The PDK used here is IHP SG13G2 with a modified .lib file: the timing, capacitance and power values were changed, while the .lef, .gds and wire RC files are unchanged. All results below are for the modified .lib, and differ from what the original PDK gives.

===== src/rtl/activ_sr_feeder.sv =====
// activ_sr_feeder: buffers parallel activation words in a small FIFO and drives the
// activation shift register's load/shift/clear strobes so each word is presented
// LSB-first on the serial line for PA un-stalled cycles (PA+1 cycles per word).
//
// Ports:
//   clk, rst_n            clock (rising edge), asynchronous active-low reset
//   clear                 synchronous flush of FIFO, FSM and shift register
//   in_valid/in_data      upstream activation word; in_ready = FIFO not full
//   smac_stall            SMAC side cannot consume a bit this cycle
//   sr_in_par             parallel word to the shift register (FIFO head)
//   sr_w_en/s_en/cl_en    shift-register load / shift / clear strobes
//   bit_valid, bit_idx    serial bit valid this cycle and its index (0 = LSB)
//   word_done             pulses with the last bit of a word
//   fifo_cnt, busy        FIFO occupancy; FSM active or FIFO non-empty
//   word_skip             (ACTIV_ZERO_SKIP_EN only) pulses when a zero word is dropped
//
// Optional feature: define ACTIV_ZERO_SKIP_EN to pop all-zero words without shifting them.

module activ_sr_feeder #(
  parameter int PA    = 8,
  parameter int DEPTH = 4
) (
  input  logic                     clk,
  input  logic                     rst_n,
  input  logic                     clear,
  input  logic                     in_valid,
  input  logic [PA-1:0]            in_data,
  output logic                     in_ready,
  input  logic                     smac_stall,
  output logic [PA-1:0]            sr_in_par,
  output logic                     sr_w_en,
  output logic                     sr_s_en,
  output logic                     sr_cl_en,
  output logic                     bit_valid,
  output logic [$clog2(PA)-1:0]    bit_idx,
  output logic                     word_done,
  output logic [$clog2(DEPTH):0]   fifo_cnt,
  output logic                     busy
`ifdef ACTIV_ZERO_SKIP_EN
  ,
  output logic                     word_skip
`endif
);

  localparam int IW = $clog2(PA);
  localparam int AW = $clog2(DEPTH);
  localparam int CW = AW + 1;

  typedef enum logic [1:0] {
    S_IDLE  = 2'd0,
    S_LOAD  = 2'd1,
    S_SHIFT = 2'd2
  } state_e;

  // ---------------------------------------------------------------------------
  // FIFO storage and pointers
  // ---------------------------------------------------------------------------
  logic [PA-1:0] mem_q [DEPTH];
  logic [AW-1:0] wr_ptr_q, wr_ptr_d;
  logic [AW-1:0] rd_ptr_q, rd_ptr_d;
  logic [CW-1:0] cnt_q, cnt_d;
  logic          empty, full;
  logic          push, pop;
  logic [PA-1:0] head;

  // Holds in_ready low until the first edge after reset release.
  logic          rdy_q;

  state_e        state_q, state_d;
  logic [IW-1:0] bit_cnt_q, bit_cnt_d;

`ifdef ACTIV_ZERO_SKIP_EN
  logic          head_zero;
  logic          skip;
`endif

  assign empty     = (cnt_q == '0);
  assign full      = (cnt_q == CW'(DEPTH));
  assign head      = mem_q[rd_ptr_q];
  assign in_ready  = rdy_q & ~full;
  // A push that coincides with clear is dropped.
  assign push      = in_valid & in_ready & ~clear;

  assign sr_in_par = head;
  assign sr_cl_en  = clear;
  assign bit_idx   = bit_cnt_q;
  assign fifo_cnt  = cnt_q;
  assign busy      = (state_q != S_IDLE) | ~empty;

`ifdef ACTIV_ZERO_SKIP_EN
  assign head_zero = (head == '0);
  assign word_skip = skip;
`endif

  // ---------------------------------------------------------------------------
  // FSM next-state and strobes
  // ---------------------------------------------------------------------------
  always_comb begin
    state_d   = state_q;
    bit_cnt_d = bit_cnt_q;
    pop       = 1'b0;
    sr_w_en   = 1'b0;
    sr_s_en   = 1'b0;
    bit_valid = 1'b0;
    word_done = 1'b0;
`ifdef ACTIV_ZERO_SKIP_EN
    skip      = 1'b0;
`endif

    case (state_q)
      S_IDLE: begin
        if (!empty && !smac_stall) state_d = S_LOAD;
`ifdef ACTIV_ZERO_SKIP_EN
        if (!empty && head_zero) begin
          pop     = 1'b1;
          skip    = 1'b1;
          state_d = S_IDLE;
        end
`endif
      end

      S_LOAD: begin
        sr_w_en   = 1'b1;
        pop       = 1'b1;
        bit_cnt_d = '0;
        state_d   = S_SHIFT;
      end

      S_SHIFT: begin
        // A stall freezes both the counter and the register contents.
        if (!smac_stall) begin
          bit_valid = 1'b1;
          sr_s_en   = 1'b1;
          if (bit_cnt_q == IW'(PA - 1)) begin
            word_done = 1'b1;
            bit_cnt_d = '0;
            state_d   = empty ? S_IDLE : S_LOAD;
`ifdef ACTIV_ZERO_SKIP_EN
            if (!empty && head_zero) begin
              pop     = 1'b1;
              skip    = 1'b1;
              state_d = S_IDLE;
            end
`endif
          end else begin
            bit_cnt_d = bit_cnt_q + 1'b1;
          end
        end
      end

      default: state_d = S_IDLE;
    endcase

    // clear overrides everything and keeps the other strobes quiet.
    if (clear) begin
      state_d   = S_IDLE;
      bit_cnt_d = '0;
      pop       = 1'b0;
      sr_w_en   = 1'b0;
      sr_s_en   = 1'b0;
      bit_valid = 1'b0;
      word_done = 1'b0;
`ifdef ACTIV_ZERO_SKIP_EN
      skip      = 1'b0;
`endif
    end
  end

  // ---------------------------------------------------------------------------
  // FIFO next-state
  // ---------------------------------------------------------------------------
  always_comb begin
    wr_ptr_d = wr_ptr_q;
    rd_ptr_d = rd_ptr_q;
    cnt_d    = cnt_q;
    if (clear) begin
      wr_ptr_d = '0;
      rd_ptr_d = '0;
      cnt_d    = '0;
    end else begin
      if (push) wr_ptr_d = wr_ptr_q + 1'b1;
      if (pop)  rd_ptr_d = rd_ptr_q + 1'b1;
      case ({push, pop})
        2'b10:   cnt_d = cnt_q + 1'b1;
        2'b01:   cnt_d = cnt_q - 1'b1;
        default: cnt_d = cnt_q;
      endcase
    end
  end

  // ---------------------------------------------------------------------------
  // Registers
  // ---------------------------------------------------------------------------
  always_ff @(posedge clk or negedge rst_n) begin
    if (!rst_n) begin
      state_q   <= S_IDLE;
      bit_cnt_q <= '0;
      wr_ptr_q  <= '0;
      rd_ptr_q  <= '0;
      cnt_q     <= '0;
      rdy_q     <= 1'b0;
    end else begin
      state_q   <= state_d;
      bit_cnt_q <= bit_cnt_d;
      wr_ptr_q  <= wr_ptr_d;
      rd_ptr_q  <= rd_ptr_d;
      cnt_q     <= cnt_d;
      rdy_q     <= 1'b1;
    end
  end

  // Storage is zeroed on reset so sr_in_par reads 0 out of reset.
  always_ff @(posedge clk or negedge rst_n) begin
    if (!rst_n) begin
      for (int i = 0; i < DEPTH; i++) mem_q[i] <= '0;
    end else if (push) begin
      mem_q[wr_ptr_q] <= in_data;
    end
  end

endmodule


===== config.mk =====
export PLATFORM = ihp-sg13g2
export DESIGN_NAME = activ_sr_feeder
export DESIGN_NICKNAME = d
export VERILOG_FILES = /design/src/rtl/activ_sr_feeder.sv
export SDC_FILE = /design/constraint.sdc
export NUM_CORES = 1
export LEC_CHECK = 0
export BUFFER_PORTS_ARGS = -buffer_cell sg13g2_buf_2
export CORE_MARGIN = 24
export CORE_UTILIZATION = 35
export DETAILED_ROUTE_END_ITERATION = 16
export GPL_ROUTABILITY_DRIVEN = 0
export LIB_FILES = /design/modified/sg13g2_stdcell_typ_1p20V_25C.lib
export PLACE_DENSITY = 0.62
export SLEW_MARGIN = 20
export SYNTH_ARGS = -nofsm -noshare
export SYNTH_HDL_FRONTEND = slang
export SYNTH_SLANG_ARGS = --single-unit

===== constraint.sdc =====
create_clock -name clk -period 3.1 [get_ports clk]
set_input_delay 0.155 -clock clk [delete_from_list [all_inputs] [get_ports clk]]
set_output_delay 0.155 -clock clk [all_outputs]
set_load 0.005 [all_outputs]

===== ihp-sg13g2_excerpts/config.mk =====
# Excerpt of ihp-sg13g2/config.mk
# The design's config.mk overrides what is set with ?=.
export DONT_USE_CELLS += \
sg13g2_lgcp_1 \
sg13g2_sighold \
sg13g2_slgcp_1 \
sg13g2_dfrbp_2
export IO_PLACER_V ?= Metal2
export IO_PLACER_H ?= Metal3
export CORE_MARGIN ?= 17.5
export PLACE_DENSITY ?= 0.65
export MIN_ROUTING_LAYER    ?= Metal2
export MAX_ROUTING_LAYER    ?= Metal5

===== ihp-sg13g2_excerpts/tech.lef =====
# Excerpt of ihp-sg13g2/lef/sg13g2_tech.lef
LAYER Metal2
  TYPE ROUTING ;
  DIRECTION VERTICAL ;
  PITCH 0.48 ;
  WIDTH 0.20 ;
END Metal2
LAYER Metal3
  TYPE ROUTING ;
  DIRECTION HORIZONTAL ;
  PITCH 0.42 ;
  WIDTH 0.20 ;
END Metal3
LAYER Metal4
  TYPE ROUTING ;
  DIRECTION VERTICAL ;
  PITCH 0.48 ;
  WIDTH 0.20 ;
END Metal4
LAYER Metal5
  TYPE ROUTING ;
  DIRECTION HORIZONTAL ;
  PITCH 0.42 ;
  WIDTH 0.20 ;
END Metal5
# Excerpt of ihp-sg13g2/lef/sg13g2_stdcell.lef
SITE CoreSite
  CLASS CORE ;
  SIZE 0.48 BY 3.78 ;
END CoreSite

===== ihp-sg13g2_excerpts/setRC.tcl =====
# Excerpt of ihp-sg13g2/setRC.tcl
# kohm/um and pF/um, for estimates until the routed wires are extracted.
set_layer_rc -layer Metal2 -resistance 2.53519E-03 -capacitance 1.69121E-04
set_layer_rc -layer Metal3 -resistance 1.54329E-03 -capacitance 1.82832E-04
set_layer_rc -layer Metal4 -resistance 6.31424E-04 -capacitance 1.66454E-04
set_layer_rc -layer Metal5 -resistance 6.84051E-04 -capacitance 8.57431E-05
set_wire_rc -signal -resistance 2.07259E-03 -capacitance 1.73072E-04
set_wire_rc -clock -resistance 2.48603E-03 -capacitance 1.44812E-04

===== ihp-sg13g2_excerpts/modified/cells.lib =====
/* Modified .lib (not the original IHP SG13G2 values) */
/* Excerpt of the modified library that the flow read. It holds, for a selection of cell families,
   the type with the most instances after synthesis of run 1. It also covers part of the worst setup
   path after layout of run 1. Some of that path's arcs have their delay table, with only the index
   points near the path's slews and loads. Where several tables fit an arc's edges, the slowest sets
   its delay; tables that set no delay on this path are left out. The other tables are samples, cut
   to their first index points. Other cells, attributes and tables are omitted. */
/* /design/modified/sg13g2_stdcell_typ_1p20V_25C.lib (modified) */
library (sg13g2_stdcell_typ_1p20V_25C) {
  delay_model : table_lookup;
  capacitive_load_unit (1,pf);
  leakage_power_unit : "1pW";
  time_unit : "1ns";
  voltage_unit : "1V";
  nom_voltage : 1.2;
  power_lut_template (POWER_7x7ds1) {
    variable_1 : input_transition_time;
    variable_2 : total_output_net_capacitance;
  }
  lu_table_template (TIMING_DELAY_7x7ds1) {
    variable_1 : input_net_transition;
    variable_2 : total_output_net_capacitance;
  }
  power_lut_template (passive_POWER_7x1ds1) {
    variable_1 : input_transition_time;
  }
  cell (sg13g2_a21o_2) {
    area : 14.5152;
    pin (X) {
      direction : "output";
      function : "((A1*A2)+B1)";
      max_capacitance : 0.6;
      timing () {
        related_pin : "A2";
        timing_sense : positive_unate;
        timing_type : combinational;
        when : "!B1";
        cell_fall (TIMING_DELAY_7x7ds1) {
          index_1 ("0.0186, 0.0966");
          index_2 ("0.001, 0.0468");
          values ( \
            "0.170933, 0.276202", \
            "0.214533, 0.319883" \
          );
        }
      }
    }
    pin (A1) {
      direction : "input";
      capacitance : 0.00420316;
    }
    pin (A2) {
      direction : "input";
      capacitance : 0.00419395;
    }
    pin (B1) {
      direction : "input";
      capacitance : 0.00398537;
    }
  }
  cell (sg13g2_a21oi_1) {
    area : 9.072;
    cell_leakage_power : 159.123;
    pin (Y) {
      direction : "output";
      function : "!((A1*A2)+B1)";
      max_capacitance : 0.3;
    }
    pin (A1) {
      direction : "input";
      capacitance : 0.00437018;
    }
    pin (A2) {
      direction : "input";
      capacitance : 0.00442176;
    }
    pin (B1) {
      direction : "input";
      capacitance : 0.00417352;
    }
  }
  cell (sg13g2_and2_1) {
    area : 9.072;
    cell_leakage_power : 136.234;
    pin (X) {
      direction : "output";
      function : "(A*B)";
      max_capacitance : 0.3;
      timing () {
        related_pin : "A";
        timing_sense : positive_unate;
        timing_type : combinational;
        cell_rise (TIMING_DELAY_7x7ds1) {
          index_1 ("0.0186, 0.0966");
          index_2 ("0.001, 0.0234");
          values ( \
            "0.0702754, 0.143187", \
            "0.104396, 0.17834" \
          );
        }
      }
    }
    pin (A) {
      direction : "input";
      capacitance : 0.00363586;
    }
    pin (B) {
      direction : "input";
      capacitance : 0.00362665;
    }
  }
  cell (sg13g2_buf_1) {
    area : 7.2576;
    cell_leakage_power : 102.595;
    pin (X) {
      direction : "output";
      function : "A";
      max_capacitance : 0.3;
      timing () {
        related_pin : "A";
        timing_sense : positive_unate;
        timing_type : combinational;
        cell_rise (TIMING_DELAY_7x7ds1) {
          index_1 ("0.0186, 0.0966");
          index_2 ("0.001, 0.0234, 0.039");
          values ( \
            "0.0397607, 0.092252, 0.127113", \
            "0.0663794, 0.119382, 0.1543" \
          );
        }
      }
    }
    pin (A) {
      direction : "input";
      capacitance : 0.00224076;
    }
  }
  cell (sg13g2_dfrbpq_1) {
    area : 48.9888;
    cell_leakage_power : 612.619;
    pin (Q) {
      direction : "output";
      function : "IQ";
      max_capacitance : 0.3;
      timing () {
        related_pin : "CLK";
        timing_sense : non_unate;
        timing_type : rising_edge;
        cell_rise (TIMING_DELAY_7x7ds1) {
          index_1 ("0.0186, 0.0966");
          index_2 ("0.039, 0.0648");
          values ( \
            "0.320495, 0.407458", \
            "0.366792, 0.453322" \
          );
        }
      }
    }
    pin (CLK) {
      direction : "input";
      capacitance : 0.00362828;
      internal_power () {
        rise_power (passive_POWER_7x1ds1) {
          index_1 ("0.0186, 0.0966, 0.174");
          values ( \
            "0.00850604, 0.00820859, 0.00822891" \
          );
        }
      }
    }
    pin (D) {
      direction : "input";
      capacitance : 0.0018597;
    }
    pin (RESET_B) {
      direction : "input";
      capacitance : 0.00666352;
    }
    ff (IQ,IQN) {
      clear : "RESET_B'";
      clocked_on : "CLK";
      next_state : "D";
    }
  }
  cell (sg13g2_inv_1) {
    area : 5.4432;
    cell_leakage_power : 81.9042;
    pin (Y) {
      direction : "output";
      function : "!(A)";
      max_capacitance : 0.3;
      timing () {
        related_pin : "A";
        timing_sense : negative_unate;
        timing_type : combinational;
        cell_rise (TIMING_DELAY_7x7ds1) {
          index_1 ("0.0186, 0.0966");
          index_2 ("0.001, 0.0234");
          values ( \
            "0.0252946, 0.104423", \
            "0.0489951, 0.156676" \
          );
        }
      }
    }
    pin (A) {
      direction : "input";
      capacitance : 0.00389973;
    }
  }
  cell (sg13g2_mux2_1) {
    area : 18.144;
    cell_leakage_power : 325.167;
    pin (X) {
      direction : "output";
      function : "(!S*A0)+(S*A1)";
      max_capacitance : 0.3;
      timing () {
        related_pin : "S";
        timing_sense : negative_unate;
        timing_type : combinational;
        when : "(A0 * !A1)";
        cell_fall (TIMING_DELAY_7x7ds1) {
          index_1 ("0.3294, 0.6408, 1.263");
          index_2 ("0.001, 0.0234");
          values ( \
            "0.170074, 0.22022", \
            "0.203997, 0.254161", \
            "0.250981, 0.30169" \
          );
        }
      }
      internal_power () {
        related_pin : "S";
        rise_power (POWER_7x7ds1) {
          index_1 ("0.0186, 0.0966");
          index_2 ("0.001, 0.0234, 0.039");
          values ( \
            "0.00508299, 0.00529613, 0.00531153", \
            "0.00503184, 0.00523417, 0.00526687" \
          );
        }
      }
    }
    pin (A0) {
      direction : "input";
      capacitance : 0.00375374;
    }
    pin (A1) {
      direction : "input";
      capacitance : 0.00389422;
    }
    pin (S) {
      direction : "input";
      capacitance : 0.00681792;
    }
  }
  cell (sg13g2_nand2_1) {
    area : 7.2576;
    cell_leakage_power : 107.244;
    pin (Y) {
      direction : "output";
      function : "!(A*B)";
      max_capacitance : 0.3;
      timing () {
        related_pin : "A";
        timing_sense : negative_unate;
        timing_type : combinational;
        cell_rise (TIMING_DELAY_7x7ds1) {
          index_1 ("0.0186, 0.0966");
          index_2 ("0.001, 0.0234");
          values ( \
            "0.0304421, 0.116393", \
            "0.0585655, 0.173547" \
          );
        }
      }
    }
    pin (A) {
      direction : "input";
      capacitance : 0.00392486;
    }
    pin (B) {
      direction : "input";
      capacitance : 0.00405024;
    }
  }
  cell (sg13g2_nor2_1) {
    area : 7.2576;
    cell_leakage_power : 78.7773;
    pin (Y) {
      direction : "output";
      function : "!(A+B)";
      max_capacitance : 0.3;
      internal_power () {
        related_pin : "B";
        rise_power (POWER_7x7ds1) {
          index_1 ("0.0186, 0.0966");
          index_2 ("0.001, 0.0234");
          values ( \
            "0.0015888, 0.00188597", \
            "0.00152947, 0.00170581" \
          );
        }
      }
    }
    pin (A) {
      direction : "input";
      capacitance : 0.00395288;
    }
    pin (B) {
      direction : "input";
      capacitance : 0.00379478;
    }
  }
  cell (sg13g2_nor2_2) {
    area : 10.8864;
    pin (Y) {
      direction : "output";
      function : "!(A+B)";
      max_capacitance : 0.3;
      timing () {
        related_pin : "A";
        timing_sense : negative_unate;
        timing_type : combinational;
        cell_fall (TIMING_DELAY_7x7ds1) {
          index_1 ("0.174, 0.3294");
          index_2 ("0.001, 0.0234");
          values ( \
            "0.0630889, 0.119788", \
            "0.0821447, 0.160538" \
          );
        }
      }
    }
    pin (A) {
      direction : "input";
      capacitance : 0.00754432;
    }
    pin (B) {
      direction : "input";
      capacitance : 0.00728562;
    }
  }
  cell (sg13g2_nor4_2) {
    area : 21.7728;
    pin (Y) {
      direction : "output";
      function : "!(A+B+C+D)";
      max_capacitance : 0.6;
      timing () {
        related_pin : "D";
        timing_sense : negative_unate;
        timing_type : combinational;
        cell_rise (TIMING_DELAY_7x7ds1) {
          index_1 ("0.0966, 0.174");
          index_2 ("0.078, 0.1296");
          values ( \
            "0.550956, 0.856861", \
            "0.578081, 0.88404" \
          );
        }
      }
    }
    pin (A) {
      direction : "input";
      capacitance : 0.00748654;
    }
    pin (B) {
      direction : "input";
      capacitance : 0.00743231;
    }
    pin (C) {
      direction : "input";
      capacitance : 0.00737368;
    }
    pin (D) {
      direction : "input";
      capacitance : 0.00719416;
    }
  }
  cell (sg13g2_o21ai_1) {
    area : 9.072;
    cell_leakage_power : 172.23;
    pin (Y) {
      direction : "output";
      function : "!((A1+A2)*B1)";
      max_capacitance : 0.3;
      timing () {
        related_pin : "A1";
        timing_sense : negative_unate;
        timing_type : combinational;
        cell_rise (TIMING_DELAY_7x7ds1) {
          index_1 ("0.0186, 0.0966, 0.174");
          index_2 ("0.001, 0.0234");
          values ( \
            "0.090236, 0.301896", \
            "0.12872, 0.345643", \
            "0.153743, 0.383083" \
          );
        }
      }
    }
    pin (A1) {
      direction : "input";
      capacitance : 0.00367499;
    }
    pin (A2) {
      direction : "input";
      capacitance : 0.00364125;
    }
    pin (B1) {
      direction : "input";
      capacitance : 0.0034985;
    }
  }
  cell (sg13g2_or4_1) {
    area : 14.5152;
    cell_leakage_power : 106.734;
    pin (X) {
      direction : "output";
      function : "(A+B+C+D)";
      max_capacitance : 0.3;
      timing () {
        related_pin : "A";
        timing_sense : positive_unate;
        timing_type : combinational;
        cell_rise (TIMING_DELAY_7x7ds1) {
          index_1 ("0.0186, 0.0966");
          index_2 ("0.001, 0.0234");
          values ( \
            "0.0844375, 0.171489", \
            "0.138288, 0.225148" \
          );
        }
      }
    }
    pin (A) {
      direction : "input";
      capacitance : 0.00282076;
    }
    pin (B) {
      direction : "input";
      capacitance : 0.00272189;
    }
    pin (C) {
      direction : "input";
      capacitance : 0.00268619;
    }
    pin (D) {
      direction : "input";
      capacitance : 0.0025967;
    }
  }
  cell (sg13g2_tiehi) {
    area : 7.2576;
    cell_leakage_power : 60.9694;
    pin (L_HI) {
      direction : "output";
      function : "1";
    }
  }
  cell (sg13g2_xnor2_1) {
    area : 14.5152;
    cell_leakage_power : 194.767;
    pin (Y) {
      direction : "output";
      function : "!(A^B)";
      max_capacitance : 0.3;
      timing () {
        related_pin : "A";
        timing_sense : non_unate;
        timing_type : combinational;
        cell_rise (TIMING_DELAY_7x7ds1) {
          index_1 ("0.0186, 0.0966, 0.174");
          index_2 ("0.001, 0.0234, 0.039");
          values ( \
            "0.0592917, 0.203192, 0.301218", \
            "0.0893122, 0.238255, 0.336678", \
            "0.107961, 0.26854, 0.367813" \
          );
        }
      }
    }
    pin (A) {
      direction : "input";
      capacitance : 0.00736454;
    }
    pin (B) {
      direction : "input";
      capacitance : 0.00666569;
    }
  }
}

Results with the modified .lib:
## Use of the excerpt's cells after synthesis of run 1

Instances and area:

| cell | number | total area (um^2) |
|---|---|---|
| dfrbpq_1 | 45 | 2204.5 |
| mux2_1 | 32 | 580.6 |
| nor2_1 | 15 | 108.9 |
| buf_1 | 9 | 65.3 |
| nand2_1 | 8 | 58.1 |
| a21oi_1 | 5 | 45.4 |
| xnor2_1 | 4 | 58.1 |
| and2_1 | 4 | 36.3 |
| inv_1 | 3 | 16.3 |
| nor4_2 | 2 | 43.5 |
| a21o_2 | 1 | 14.5 |
| or4_1 | 1 | 14.5 |
| nor2_2 | 1 | 10.9 |
| o21ai_1 | 1 | 9.1 |
| tiehi | 1 | 7.3 |
| types not in the excerpt (18) | 43 | 694.8 |
| total | 175 | 3968.0 |

## Cell delays on the worst setup path of the routed design of run 1

Loads are pin plus wire capacitance. Wire resistance can move a delay away from a plain table lookup.

| start of the path | value |
|---|---|
| path kind | reg2reg |
| clock arrival at the launching flip-flop | 0.1820 ns |

Arcs:

| cell | pins | edge in and out | wire delay to the input (ns) | slew at the input (ns) | output load (pF) | arc delay (ns) |
|---|---|---|---|---|---|---|
| dfrbpq_1 | CLK -> Q | rise -> rise | 0.0000 | 0.0400 | 0.0426 | 0.3452 |
| nor2_2 | A -> Y | rise -> fall | 0.0002 | 0.2147 | 0.0214 | 0.1248 |
| a21o_2 | A2 -> X | fall -> fall | 0.0002 | 0.0848 | 0.0355 | 0.2869 |
| nor4_2 | D -> Y | fall -> rise | 0.0005 | 0.1108 | 0.0846 | 0.5945 |
| mux2_1 | S -> X | rise -> fall | 0.0010 | 0.7411 | 0.0047 | 0.2199 |

| end of the path | value |
|---|---|
| arrival time | 1.7554 ns |
| data required time | 3.1424 ns |
| slack | 1.3870 ns |

Results with the modified .lib:
==> results_tabular.tex, run 1 <==
\begin{tabular}{lr}
\hline
Metric & Value \\
\hline
\multicolumn{2}{l}{\textbf{Timing}} \\
\quad Setup repair after global routing missed its margin & no \\
\quad Slew at the pin with the worst max-slew slack & 0.741 ns \\
\quad Slew headroom & 70.4\% \\
\quad Total setup violations reported at the end of the flow & 0 \\
\quad Number of max-fanout violations in the final report & 0 \\
\quad Achievable frequency & 0.584 GHz \\
\quad Smallest setup slack after layout & 1.39 ns \\
\quad Max-slew violation total from the final report & 0 \\
\quad Setup TNS & 0 ns \\
\quad Number of hold violations in the final report & 0 \\
\quad Final worst clock skew & 0.00231 ns \\
\quad Post-layout min period & 1.71 ns \\
\quad Period utilization & 55.3\% \\
\multicolumn{2}{l}{\textbf{Pwr}} \\
\quad Internal power component & 0.000908 W \\
\quad Worst IR drop on VDD & 2080 uV \\
\quad Reported net switching power & 0.000275 W \\
\quad Part of the power in combinational logic & 13.7\% \\
\quad Final Total Pwr & 0.00118 W \\
\quad Switching share of power & 23.2\% \\
\quad Clock power share & 23.7\% \\
\quad Static leakage & 449 nW \\
\quad Portion of total power attributed to sequential cells & 62.5\% \\
\quad Total power density per cell area & 267 nW/um\^{}2 \\
\multicolumn{2}{l}{\textbf{Clock tree}} \\
\quad Num CTS Buffers & 9 \\
\quad Post-CTS Setup Repair Bufs & 0 \\
\quad CTS tree & built \\
\quad Clock Latency Late Sink & 0.18 ns \\
\quad Number of buffers added to fix hold violations after cts & 0 \\
\quad Max H-tree Level & 3 \\
\quad Clock root buffer & sg13g2\_buf\_4 \\
\quad Count of cells resized by post-cts repair & 0 \\
\quad Number of clock sinks seen by CTS & 45 \\
\quad Clock-pin slew on the worst setup and hold paths & 0.04 ns \\
\quad Maximum buffer depth of the clock tree & 2 \\
\multicolumn{2}{l}{\textbf{Synthesis}} \\
\quad Most used standard cell by instance count after synthesis & sg13g2\_dfrbpq\_1 \\
\quad Mean area per synthesized cell & 22.7 sq um \\
\quad Total of warnings raised by yosys & 1 \\
\quad Cell taking the most area after synthesis & sg13g2\_dfrbpq\_1 \\
\quad Top cell types by occurrence after synthesis & sg13g2\_dfrbpq\_1 (45), sg13g2\_mux2\_1 (32), sg13g2\_nor2\_1 (15) \\
\quad Number of distinct library cells after synthesis & 33 \\
\quad Gate count of the mapped netlist & 175 \\
\quad Synth area leaders & sg13g2\_dfrbpq\_1 (56\%), sg13g2\_mux2\_1 (15\%), sg13g2\_mux4\_1 (7.7\%) \\
\quad Synthesis-stage register bit count & 45 \\
\quad Sequential element share of the synthesized area & 55.6\% \\
\quad Area share of the largest cell type after synthesis & 55.6\% \\
\quad Syn nets & 188 \\
\quad Netlist area before placement & 3970 sq um \\
\quad Main synth FF type & sg13g2\_dfrbpq\_1 \\
\multicolumn{2}{l}{\textbf{Route}} \\
\quad Number of DRC violations after detailed-routing iteration 0 & 88 \\
\quad Via total after detailed routing & 1430 \\
\quad DRC violations left & 0 \\
\quad Post-route antenna net violation count & 0 \\
\quad Detailed-routing iteration count for the pre-antenna-repair pass & 4 \\
\quad Vias/cell & 6.44 \\
\quad Average routed wire per standard cell & 29.1 um \\
\quad Total Routed Length & 6470 um \\
\multicolumn{2}{l}{\textbf{Placed design}} \\
\quad Worst-case setup slack after placement & 1.35 ns \\
\quad Port Buffers & 33 \\
\quad Half-perimeter wire length after placement & 4870 um \\
\multicolumn{2}{l}{\textbf{Floorplanning}} \\
\quad Die Y & 154 um \\
\quad Area of the core region & 10800 sq um \\
\quad Site row count & 27 \\
\quad Tap Count & 0 \\
\quad Horiz. Die Dim & 154 um \\
\quad Initial core utilization & 36.7\% \\
\quad Number of top-level pins & 34 \\
\quad Total Die Area & 23900 sq um \\
\multicolumn{2}{l}{\textbf{Global route}} \\
\quad First-pass GRT wire length & 10300 um \\
\quad Number of global-route vias before repair & 1580 \\
\quad GRT Total Usage & 3.93\% \\
\quad Largest net degree at the start of global routing & 9 \\
\quad Antenna violations before repair & 0 \\
\quad Overflow left after global routing & 0 \\
\multicolumn{2}{l}{\textbf{Final layout}} \\
\quad Synthesis-to-finish area growth & 11.7\% \\
\quad Total Nets Final & 234 \\
\quad Count of antenna diodes in the layout & 0 \\
\quad Layout Utilization & 40.9\% \\
\quad Share of post-route cells with drive strength above 1 & 23.4\% \\
\quad Fillcell total & 649 \\
\quad Area taken by flip-flops and latches & 2200 sq um \\
\quad Area of the multi-input gates & 1630 sq um \\
\multicolumn{2}{l}{\textbf{Critical path}} \\
\quad Worst endpoint required time & 3.14 ns \\
\quad Maximum fanout along the worst path & 8 \\
\quad WP data arrival & 1.76 ns \\
\quad CP max stage delay & 0.59 ns \\
\quad Type of element capturing the critical path & register \\
\quad Kind of start point of the critical path & register \\
\quad Worst Setup Path Type & register to register \\
\quad Cell family contributing the most delay on the critical path & simple AND/OR/NAND/NOR gates \\
\quad Minimum setup slack among reg-to-reg paths & 1.39 ns \\
\quad Slowest cell on the critical path & sg13g2\_nor4\_2 \\
\quad Number of buffer and inverter stages on the critical path & 0 \\
\quad Cell Chain, Critical Path & nor2\_2, a21o\_2, nor4\_2, mux2\_1 \\
\multicolumn{2}{l}{\textbf{Run status}} \\
\quad Run status & finished, final reports clean \\
\multicolumn{2}{l}{\textbf{Flow run}} \\
\quad Max-capacitance violation count & 0 \\
\multicolumn{2}{l}{\textbf{Min path}} \\
\quad Class of the tightest hold or removal check & primary input to register \\
\hline
\end{tabular}
## worst register-to-register path, delay by kind of cell (launching register included)
kind            cells  stage delay (ns)
mux                 1             0.22
compound gates      1             0.29
simple gates        2             0.73
flops               1             0.35
## placed cells by master, fill, tap and decap left out, types with 3 or more instances in the layout
master,count
sg13g2_nand2_1,8
sg13g2_nor2_1,15
sg13g2_buf_2,33
sg13g2_a21oi_1,5
sg13g2_buf_4,12
sg13g2_mux2_1,32
sg13g2_nor2b_1,5
sg13g2_and2_1,4
sg13g2_inv_1,3
sg13g2_nand2b_1,3
sg13g2_nand3_1,4
sg13g2_a22oi_1,3
sg13g2_xnor2_1,4
sg13g2_dfrbpq_1,45
sg13g2_mux4_1,8
sg13g2_nor3_1,5
sg13g2_a21o_1,3
sg13g2_buf_1,14
## cells by family (layout without fill, tap and decap cells)
logic type,after synthesis,in the layout,synth area share (%)
compound gates,14,14,3.88
mux,40,40,22.3
buf+inv,15,62,3.25
xor+xnor,5,5,1.83
simple gates,55,55,13.0
other cells,1,1,0.183
flops,45,45,55.6
## layer usage
layer / global-route usage (%) / part of all wire [%] / wire length, um
Metal2: 8.27 / 46 / 2990
Metal3: 7.48 / 53 / 3460
Metal4: 0 / 0.39 / 25
Metal5: 0 / 0 / 0
## path summary, 6_finish.rpt
path,start,endpoint,cells past startpoint
setup reg to reg,fifo_cnt[0]$_DFFE_PN0P_,mem_q[14]$_DFFE_PN0P_,4
max in group asynchronous,rst_n,mem_q[4]$_DFFE_PN0P_,4
hold reg to reg,mem_q[13]$_DFFE_PN0P_,mem_q[13]$_DFFE_PN0P_,1
setup / recovery,fifo_cnt[0]$_DFFE_PN0P_,mem_q[14]$_DFFE_PN0P_,4
hold / removal,in_data[7],mem_q[31]$_DFFE_PN0P_,2
min in group asynchronous,rst_n,mem_q[1]$_DFFE_PN0P_,1
## layout make-up
type / count / share of cell area (%)
clock buffers: 12 / 3.93
repair buffers: 47 / 9.05
tie cells: 1 / 0.164
multi-input cells: 114 / 36.7
inverters: 3 / 0.369
flip-flops and latches: 45 / 49.8
## flip-flops by register name (all words and copies together), names as in the netlist
register / flops
bit_idx: 3
fifo_cnt: 3
mem_q: 32
rd_ptr_q: 2
rdy_q: 1
state_q: 2
wr_ptr_q: 2
## through the flow
| stage | instances | hold WS [ns] | instance area, sq um |
|---|---|---|---|
| final | 222 | 0.154 | 4430 |
| after global routing | 222 | 0.134 | 4430 |
| after CTS | 222 | 0.144 | 4430 |
| after detailed placement | 210 | 0.336 | 4260 |
| after global placement | 210 | 0.334 | 4260 |
| after floorplan | 175 | 0.272 | 3970 |
## power by group through the flow
stage               combinational (W)  sequential (W)  clock [W]
floorplan                    0.000106        0.000730          0
detailed placement           0.000165        0.000748          0
global placement             0.000165        0.000748          0
finish                       0.000163        0.000740   0.000281
global route                 0.000183        0.000748   0.000308
CTS                          0.000167        0.000741   0.000286
No activity file was read; power rests on OpenSTA's default activity.
==> inputs of run 2 (changes only) <==
clock period = 1.6 ns   (was 3.1 ns; I/O delays follow)
Results with the modified .lib:
==> results_tabular.tex, run 2 (same netlist as run 1, synthesis figures left out) <==
\begin{tabular}{lr}
\hline
Metric & Value \\
\hline
\multicolumn{2}{l}{\textbf{Run status}} \\
\quad Run status & finished, final reports clean \\
\multicolumn{2}{l}{\textbf{Route}} \\
\quad Metal2 wire length & 3260 um (+9.0\%) \\
\quad Post-route antenna net violation count & 0 (unchanged) \\
\quad Via total after detailed routing & 1373 (-4.0\%) \\
\quad Top layer reached by signal wires & Metal3 \\
\quad Metal3 layer wire length in the routed design & 3330 um (-3.7\%) \\
\quad Routed wire length on Metal4 & 0 um (-100\%) \\
\quad Detailed-routing iteration count for the pre-antenna-repair pass & 2 (-2) \\
\quad Total Routed Length & 6590 um (+1.8\%) \\
\quad Vias/cell & 6.02 (-6.5\%) \\
\quad Average routed wire per standard cell & 28.9 um (-0.89\%) \\
\quad Number of DRC violations after detailed-routing iteration 0 & 58 (-34\%) \\
\quad DRC violations left & 0 (unchanged) \\
\multicolumn{2}{l}{\textbf{Critical path}} \\
\quad Worst setup path endpoint & mem\_q[16]\$\_DFFE\_PN0P\_ \\
\quad Worst Setup Path Type & register to register \\
\quad Cell Chain, Critical Path & nand2\_2, a21oi\_1, nand3\_1, buf\_1, mux2\_1 \\
\quad Number of buffer and inverter stages on the critical path & 1 (+1) \\
\quad Cell family contributing the most delay on the critical path & simple AND/OR/NAND/NOR gates \\
\quad Maximum fanout along the worst path & 7 (-1) \\
\quad Kind of start point of the critical path & register \\
\quad Minimum setup slack among reg-to-reg paths & 0.31 ns (-1.08 ns) \\
\quad WP data arrival & 1.33 ns (-0.43 ns) \\
\quad Slowest cell on the critical path & sg13g2\_a21oi\_1 \\
\quad Critical path startpoint & rdy\_q\$\_DFF\_PN0\_ \\
\quad CP max stage delay & 0.26 ns (-0.33 ns) \\
\quad Worst endpoint required time & 1.64 ns (-1.50 ns) \\
\quad Logic depth of the worst register-to-register path & 5 (+1) \\
\quad Type of element capturing the critical path & register \\
\quad Stages on worst setup path & 5 (+1) \\
\quad Startpoint of the worst-slack reg-to-reg timing path & rdy\_q\$\_DFF\_PN0\_ \\
\quad Terminus of the critical flop-to-flop path & mem\_q[16]\$\_DFFE\_PN0P\_ \\
\multicolumn{2}{l}{\textbf{Floorplanning}} \\
\quad Horiz. Die Dim & 154 um (unchanged) \\
\quad Total Die Area & 23900 sq um (unchanged) \\
\quad Initial core utilization & 36.7\% (unchanged) \\
\quad Tap Count & 0 (unchanged) \\
\quad Die Y & 154 um (unchanged) \\
\quad Site row count & 27 (unchanged) \\
\quad Number of top-level pins & 34 (unchanged) \\
\quad Area of the core region & 10800 sq um (unchanged) \\
\multicolumn{2}{l}{\textbf{Timing}} \\
\quad Number of hold violations in the final report & 0 (unchanged) \\
\quad Setup TNS & 0 ns (unchanged) \\
\quad Post-layout min period & 1.29 ns (-0.423 ns) \\
\quad Setup repair after global routing missed its margin & no \\
\quad Achievable frequency & 0.775 GHz (+33\%) \\
\quad Number of max-fanout violations in the final report & 0 (unchanged) \\
\quad Slew headroom & 85.8\% (+15 points) \\
\quad Total setup violations reported at the end of the flow & 0 (unchanged) \\
\quad Period utilization & 80.6\% (+25 points) \\
\quad Final worst clock skew & 0.00282 ns (+0.000509 ns) \\
\quad WHS & 0.0815 ns (-0.0724 ns) \\
\quad Max-slew violation total from the final report & 0 (unchanged) \\
\quad Slew at the pin with the worst max-slew slack & 0.356 ns (-0.385 ns) \\
\multicolumn{2}{l}{\textbf{Pwr}} \\
\quad Static leakage & 445 nW (-0.94\%) \\
\quad Total power density per cell area & 510 nW/um\^{}2 (+91\%) \\
\quad Worst IR drop on VDD & 3150 uV (+52\%) \\
\multicolumn{2}{l}{\textbf{Clock tree}} \\
\quad CTS tree & built \\
\quad Max H-tree Level & 3 (unchanged) \\
\quad Post-CTS Setup Repair Bufs & 0 (unchanged) \\
\quad Number of clock sinks seen by CTS & 45 (unchanged) \\
\quad Number of buffers added to fix hold violations after cts & 0 (unchanged) \\
\quad Clock root buffer & sg13g2\_buf\_4 \\
\quad Count of cells resized by post-cts repair & 0 (unchanged) \\
\quad Num CTS Buffers & 9 (unchanged) \\
\quad Clock Latency Late Sink & 0.18 ns (about the same) \\
\quad Maximum buffer depth of the clock tree & 2 (unchanged) \\
\quad Clock-pin slew on the worst setup and hold paths & 0.04 ns (about the same) \\
\multicolumn{2}{l}{\textbf{Placed design}} \\
\quad Half-perimeter wire length after placement & 4980 um (+2.4\%) \\
\quad Port Buffers & 33 (unchanged) \\
\multicolumn{2}{l}{\textbf{Final layout}} \\
\quad Most frequent cells in the layout & sg13g2\_dfrbpq\_1 (45), sg13g2\_buf\_2 (37), sg13g2\_mux2\_1 (32), sg13g2\_nor2\_1 (15), sg13g2\_buf\_1 (15) \\
\quad Share of post-route cells with drive strength above 1 & 25.0\% (+1.6 points) \\
\quad Synthesis-to-finish area growth & 13.1\% \\
\quad Max reg flops & 32 (unchanged) \\
\quad Register with the most flip-flops & mem\_q \\
\quad Commonest non-fill, non-tap cell in the layout & sg13g2\_dfrbpq\_1 \\
\quad Total Nets Final & 240 (+2.6\%) \\
\quad Count of antenna diodes in the layout & 0 (unchanged) \\
\multicolumn{2}{l}{\textbf{Min path}} \\
\quad Origin of the worst min-delay path & in\_data[7] \\
\quad Class of the tightest hold or removal check & primary input to register \\
\multicolumn{2}{l}{\textbf{Global route}} \\
\quad First-pass GRT wire length & 10300 um (about the same) \\
\quad Largest net degree at the start of global routing & 9 (unchanged) \\
\quad Antenna violations before repair & 0 (unchanged) \\
\quad Overflow left after global routing & 0 (unchanged) \\
\quad Number of global-route vias before repair & 1567 (-0.82\%) \\
\quad GRT Total Usage & 3.95\% (+0.021 points) \\
\multicolumn{2}{l}{\textbf{Flow run}} \\
\quad Max-capacitance violation count & 0 (unchanged) \\
\hline
\end{tabular}
-- run 2: changes by cell type in the layout (fill, tap and decap cells not counted) --
cell	change
sg13g2_buf_4	+1
sg13g2_buf_1	+1
sg13g2_buf_2	+4
-- run 2: area by class of cell --
type / count / area, sq um
Clock buffer: 12 / 174
Timing Repair Buffer: 53 / 459
Tie cell: 1 / 7.26
Sequential cell: 45 / 2200
Multi-Input combinational cell: 114 / 1630
Fill cell: 655 / 6340
Inverter: 3 / 16.3
-- run 2: worst register-to-register path: cells and delay by family (launching register included) --
| family | cells | stage delay (ns) |
|---|---|---|
| AOI/OAI and AO/OA | 1 | 0.26 |
| and+or+nand+nor | 2 | 0.34 |
| buffers and inverters | 1 | 0.19 |
| muxes | 1 | 0.13 |
| DFF | 1 | 0.24 |
-- run 2: worst min path at each step --
stage                                         to  slack, ns  cells after the start
after floorplan           bit_idx[0]$_DFFE_PN0P_       0.20                      0
after global placement     mem_q[15]$_DFFE_PN0P_       0.27                      2
after detailed placement   mem_q[15]$_DFFE_PN0P_       0.27                      2
after CTS                  mem_q[23]$_DFFE_PN0P_       0.07                      2
after global routing       mem_q[23]$_DFFE_PN0P_       0.06                      2
final                      mem_q[23]$_DFFE_PN0P_       0.08                      2
-- run 2: per-layer routing --
metal,vias up,global-route usage [%]
Metal1,765,-
Metal2,608,8.50
Metal3,0,7.38
Metal4,0,0
Metal5,-,0
-- run 2: metrics by stage --
| step | area, sq um | total power [W] | std cells | setup slack (ns) | util [%] |
|---|---|---|---|---|---|
| 2_1_floorplan | 3970 | 0.00162 | 175 | 0.234 | - |
| 3_3_place_gp | 4310 | 0.00177 | 216 | 0.339 | 39.9 |
| 3_5_place_dp | 4310 | 0.00178 | 216 | 0.308 | 39.9 |
| 4_1_cts | 4490 | 0.00232 | 228 | 0.296 | 41.5 |
| 5_1_grt | 4490 | 0.00241 | 228 | 0.182 | 41.5 |
| 6_report | 4490 | 0.00229 | 228 | 0.310 | 41.5 |
-- run 2: power breakdown --
part | internal, W | switching [W]
clock | 0.000256 | 0.000279
combinational | 0.000158 | 0.000161
sequential | 0.00135 | 0.0000833
==> inputs of run 3 (changes only) <==
ABC_AREA = 1   (was unset)
clock period = 1.3 ns   (was 1.6 ns; I/O delays follow)
Results with the modified .lib:
==> results_tabular.tex, run 3 <==
\begin{tabular}{lr}
\hline
Metric & Value \\
\hline
\multicolumn{2}{l}{\textbf{Clock tree}} \\
\quad Maximum buffer depth of the clock tree & 2 (unchanged) \\
\quad Clock root buffer & sg13g2\_buf\_4 \\
\quad Clock Latency Late Sink & 0.19 ns (about the same) \\
\quad Max H-tree Level & 3 (unchanged) \\
\quad Clock-pin slew on the worst setup and hold paths & 0.04 ns (about the same) \\
\quad Number of buffers added to fix hold violations after cts & 0 (unchanged) \\
\quad Num CTS Buffers & 9 (unchanged) \\
\quad Number of clock sinks seen by CTS & 45 (unchanged) \\
\quad CTS tree & built \\
\multicolumn{2}{l}{\textbf{Timing}} \\
\quad Final worst clock skew & 0.00621 ns (+0.00339 ns) \\
\quad Total setup violations reported at the end of the flow & 0 (unchanged) \\
\quad Setup TNS & 0 ns (unchanged) \\
\quad Achievable frequency & 0.795 GHz (+2.5\%) \\
\quad Slew at the pin with the worst max-slew slack & 0.237 ns (-0.118 ns) \\
\quad Post-layout min period & 1.26 ns (-0.0319 ns) \\
\quad Period utilization & 96.8\% (+16 points) \\
\quad Number of max-fanout violations in the final report & 0 (unchanged) \\
\quad Setup repair after global routing missed its margin & yes \\
\quad Max-slew violation total from the final report & 0 (unchanged) \\
\quad Slew headroom & 90.5\% (+4.7 points) \\
\quad Number of hold violations in the final report & 0 (unchanged) \\
\multicolumn{2}{l}{\textbf{Final layout}} \\
\quad Synthesis-to-finish area growth & 19.1\% \\
\quad Commonest non-fill, non-tap cell in the layout & sg13g2\_buf\_2 \\
\quad Share of post-route cells with drive strength above 1 & 25.7\% (+0.67 points) \\
\quad Layout Utilization & 43.8\% (+2.4 points) \\
\quad Filler-free cell count of the finished design & 335 (+47\%) \\
\quad Register with the most flip-flops & mem\_q \\
\quad Most frequent cells in the layout & sg13g2\_buf\_2 (45), sg13g2\_dfrbpq\_1 (40), sg13g2\_nand2\_1 (39), sg13g2\_a21oi\_1 (37), sg13g2\_inv\_1 (33) \\
\quad Count of antenna diodes in the layout & 0 (unchanged) \\
\quad Max reg flops & 32 (unchanged) \\
\quad Total Nets Final & 343 (+43\%) \\
\quad Fillcell total & 685 (+4.6\%) \\
\multicolumn{2}{l}{\textbf{Floorplanning}} \\
\quad Tap Count & 0 (unchanged) \\
\quad Number of top-level pins & 34 (unchanged) \\
\quad Area of the core region & 10900 sq um (+0.45\%) \\
\quad Site row count & 27 (unchanged) \\
\quad Total Die Area & 24000 sq um (+0.57\%) \\
\quad Die Y & 155 um (+0.28\%) \\
\quad Initial core utilization & 36.8\% (+0.14 points) \\
\quad Horiz. Die Dim & 155 um (+0.28\%) \\
\multicolumn{2}{l}{\textbf{Synthesis}} \\
\quad Cell taking the most area after synthesis & sg13g2\_dfrbpq\_1 \\
\quad Netlist area before placement & 4000 sq um (+0.82\%) \\
\quad Syn nets & 270 (+44\%) \\
\quad Total of warnings raised by yosys & 1 (unchanged) \\
\quad Number of distinct library cells after synthesis & 23 (-30\%) \\
\quad Mean area per synthesized cell & 15.6 sq um (-31\%) \\
\quad Most used standard cell by instance count after synthesis & sg13g2\_dfrbpq\_1 \\
\quad Main synth FF type & sg13g2\_dfrbpq\_1 \\
\quad Sequential element share of the synthesized area & 55.1\% (-0.45 points) \\
\quad Synth area leaders & sg13g2\_dfrbpq\_1 (55\%), sg13g2\_a21oi\_1 (8.8\%), sg13g2\_nand2\_1 (7.4\%) \\
\quad Synthesis-stage register bit count & 45 (unchanged) \\
\quad Top cell types by occurrence after synthesis & sg13g2\_dfrbpq\_1 (45), sg13g2\_nand2\_1 (41), sg13g2\_a21oi\_1 (39) \\
\quad Gate count of the mapped netlist & 257 (+47\%) \\
\quad Area share of the largest cell type after synthesis & 55.1\% (-0.45 points) \\
\multicolumn{2}{l}{\textbf{Flow run}} \\
\quad Max-capacitance violation count & 0 (unchanged) \\
\multicolumn{2}{l}{\textbf{Critical path}} \\
\quad Type of element capturing the critical path & register \\
\quad Worst endpoint required time & 1.32 ns (-0.32 ns) \\
\quad WP data arrival & 1.27 ns (-0.06 ns) \\
\quad Kind of start point of the critical path & register \\
\quad Startpoint of the worst-slack reg-to-reg timing path & fifo\_cnt[2]\$\_DFFE\_PN0P\_ \\
\quad Critical path startpoint & fifo\_cnt[2]\$\_DFFE\_PN0P\_ \\
\quad Logic depth of the worst register-to-register path & 10 (+5) \\
\quad Worst Setup Path Type & register to register \\
\quad Maximum fanout along the worst path & 6 (-1) \\
\multicolumn{2}{l}{\textbf{Route}} \\
\quad Average routed wire per standard cell & 22.7 um (-21\%) \\
\quad DRC violations left & 0 (unchanged) \\
\quad Post-route antenna net violation count & 0 (unchanged) \\
\quad Via total after detailed routing & 1873 (+36\%) \\
\quad Vias/cell & 5.59 (-7.2\%) \\
\quad Detailed-routing iteration count for the pre-antenna-repair pass & 4 (+2) \\
\quad Number of DRC violations after detailed-routing iteration 0 & 80 (+38\%) \\
\quad Total Routed Length & 7620 um (+16\%) \\
\multicolumn{2}{l}{\textbf{Global route}} \\
\quad Overflow left after global routing & 0 (unchanged) \\
\quad Largest net degree at the start of global routing & 9 (unchanged) \\
\quad Antenna violations before repair & 0 (unchanged) \\
\quad GRT Total Usage & 4.48\% (+0.54 points) \\
\quad Number of global-route vias before repair & 1961 (+25\%) \\
\quad First-pass GRT wire length & 11900 um (+16\%) \\
\multicolumn{2}{l}{\textbf{Pwr}} \\
\quad Static leakage & 425 nW (-4.5\%) \\
\quad Worst IR drop on VDD & 5060 uV (+61\%) \\
\quad Clock power share & 19.5\% (-3.9 points) \\
\quad Reported net switching power & 0.00103 W (+97\%) \\
\quad Portion of total power attributed to sequential cells & 55.9\% (-6.7 points) \\
\quad Internal power component & 0.00230 W (+30\%) \\
\quad Total power density per cell area & 699 nW/um\^{}2 (+37\%) \\
\quad Switching share of power & 30.9\% (+8.0 points) \\
\quad Part of the power in combinational logic & 24.6\% (+11 points) \\
\multicolumn{2}{l}{\textbf{Min path}} \\
\quad Cells on Worst Hold Path & 2 (unchanged) \\
\quad Origin of the worst min-delay path & clear \\
\quad Class of the tightest hold or removal check & primary input to register \\
\multicolumn{2}{l}{\textbf{Run status}} \\
\quad Run status & finished, final reports clean \\
\multicolumn{2}{l}{\textbf{Placed design}} \\
\quad Port Buffers & 33 (unchanged) \\
\quad Half-perimeter wire length after placement & 5690 um (+14\%) \\
\quad Placed Cells & 311 (+44\%) \\
\hline
\end{tabular}
==> run 3: layer usage <==
| metal | share of wire, % | track usage (%) | wire length (um) | vias to the layer above |
|---|---|---|---|---|
| Metal4 | 0.98 | 0 | 75 | 0 |
| Metal1 | - | - | - | 1027 |
| Metal5 | 0 | 0 | 0 | - |
| Metal3 | 41 | 6.90 | 3120 | 17 |
| Metal2 | 58 | 11.6 | 4420 | 829 |
==> run 3: cell families after synthesis <==
logic type / Yosys count / share of synthesized area, %
compound gates: 69 / 16.0
xor+xnor: 1 / 0.363
buf+inv: 44 / 8.44
flops: 45 / 55.1
other cells: 1 / 0.181
simple gates: 97 / 19.9
==> run 3: final cells by class <==
class                           count  area (sq um)  area share (%)
Multi-Input combinational cell    167          1510            31.6
Tie cell                            1          7.26           0.152
Clock buffer                       13           160            3.35
Timing Repair Buffer               73           668            14.0
Sequential cell                    45          2210            46.4
Inverter                           33           196            4.11
Clock inverter                      3          16.3           0.343
==> run 3: through the flow <==
stage | hold WS, ns | total power (W) | worst slack [ns] | instance area (sq um)
after global routing | 0.0600 | 0.00355 | -0.0448 | 4770
after detailed placement | 0.244 | 0.00266 | -0.0106 | 4410
final | 0.0609 | 0.00333 | 0.0420 | 4770
after global placement | 0.245 | 0.00265 | 0.0294 | 4410
after CTS | 0.0452 | 0.00331 | 0.00828 | 4590
after floorplan | 0.173 | 0.00230 | -0.0477 | 4010
==> run 3: timing repair <==
item                                    4_1_cts  5_1_grt
pin swaps                                     0        7
endpoints found under the hold margin         0        0
setup buffers                                 0       10
gates resized for setup                       2       31
endpoints found under the setup margin        4       37
==> run 3: worst paths after layout <==
kind	to	slack (ns)
setup / recovery	mem_q[31]$_DFFE_PN0P_	0.04
hold / removal	fifo_cnt[2]$_DFFE_PN0P_	0.06
setup reg to reg	mem_q[31]$_DFFE_PN0P_	0.04
hold reg to reg	mem_q[31]$_DFFE_PN0P_	0.39
max in group asynchronous	mem_q[8]$_DFFE_PN0P_	0.79
min in group asynchronous	bit_idx[2]$_DFFE_PN0P_	0.09
==> run 3: worst max-delay path, stage by stage (launching register included) <==
cell and delay [ns]:
sg13g2_dfrbpq_2 0.27, sg13g2_inv_8 0.04, sg13g2_nor3_2 0.03, sg13g2_nor3_2 0.10
sg13g2_nand2_2 0.09, sg13g2_buf_2 0.07, sg13g2_nor2_2 0.09, sg13g2_nand2_2 0.12
sg13g2_buf_2 0.09, sg13g2_buf_8 0.06, sg13g2_o21ai_1 0.11
==> run 3: power groups by stage <==
stage | Combinational [W] | Clock (W) | Sequential, W
floorplan | 0.000457 | 0 | 0.00185
global placement | 0.000775 | 0 | 0.00188
detailed placement | 0.000784 | 0 | 0.00187
CTS | 0.000788 | 0.000665 | 0.00186
global route | 0.000937 | 0.000732 | 0.00188
finish | 0.000819 | 0.000651 | 0.00186
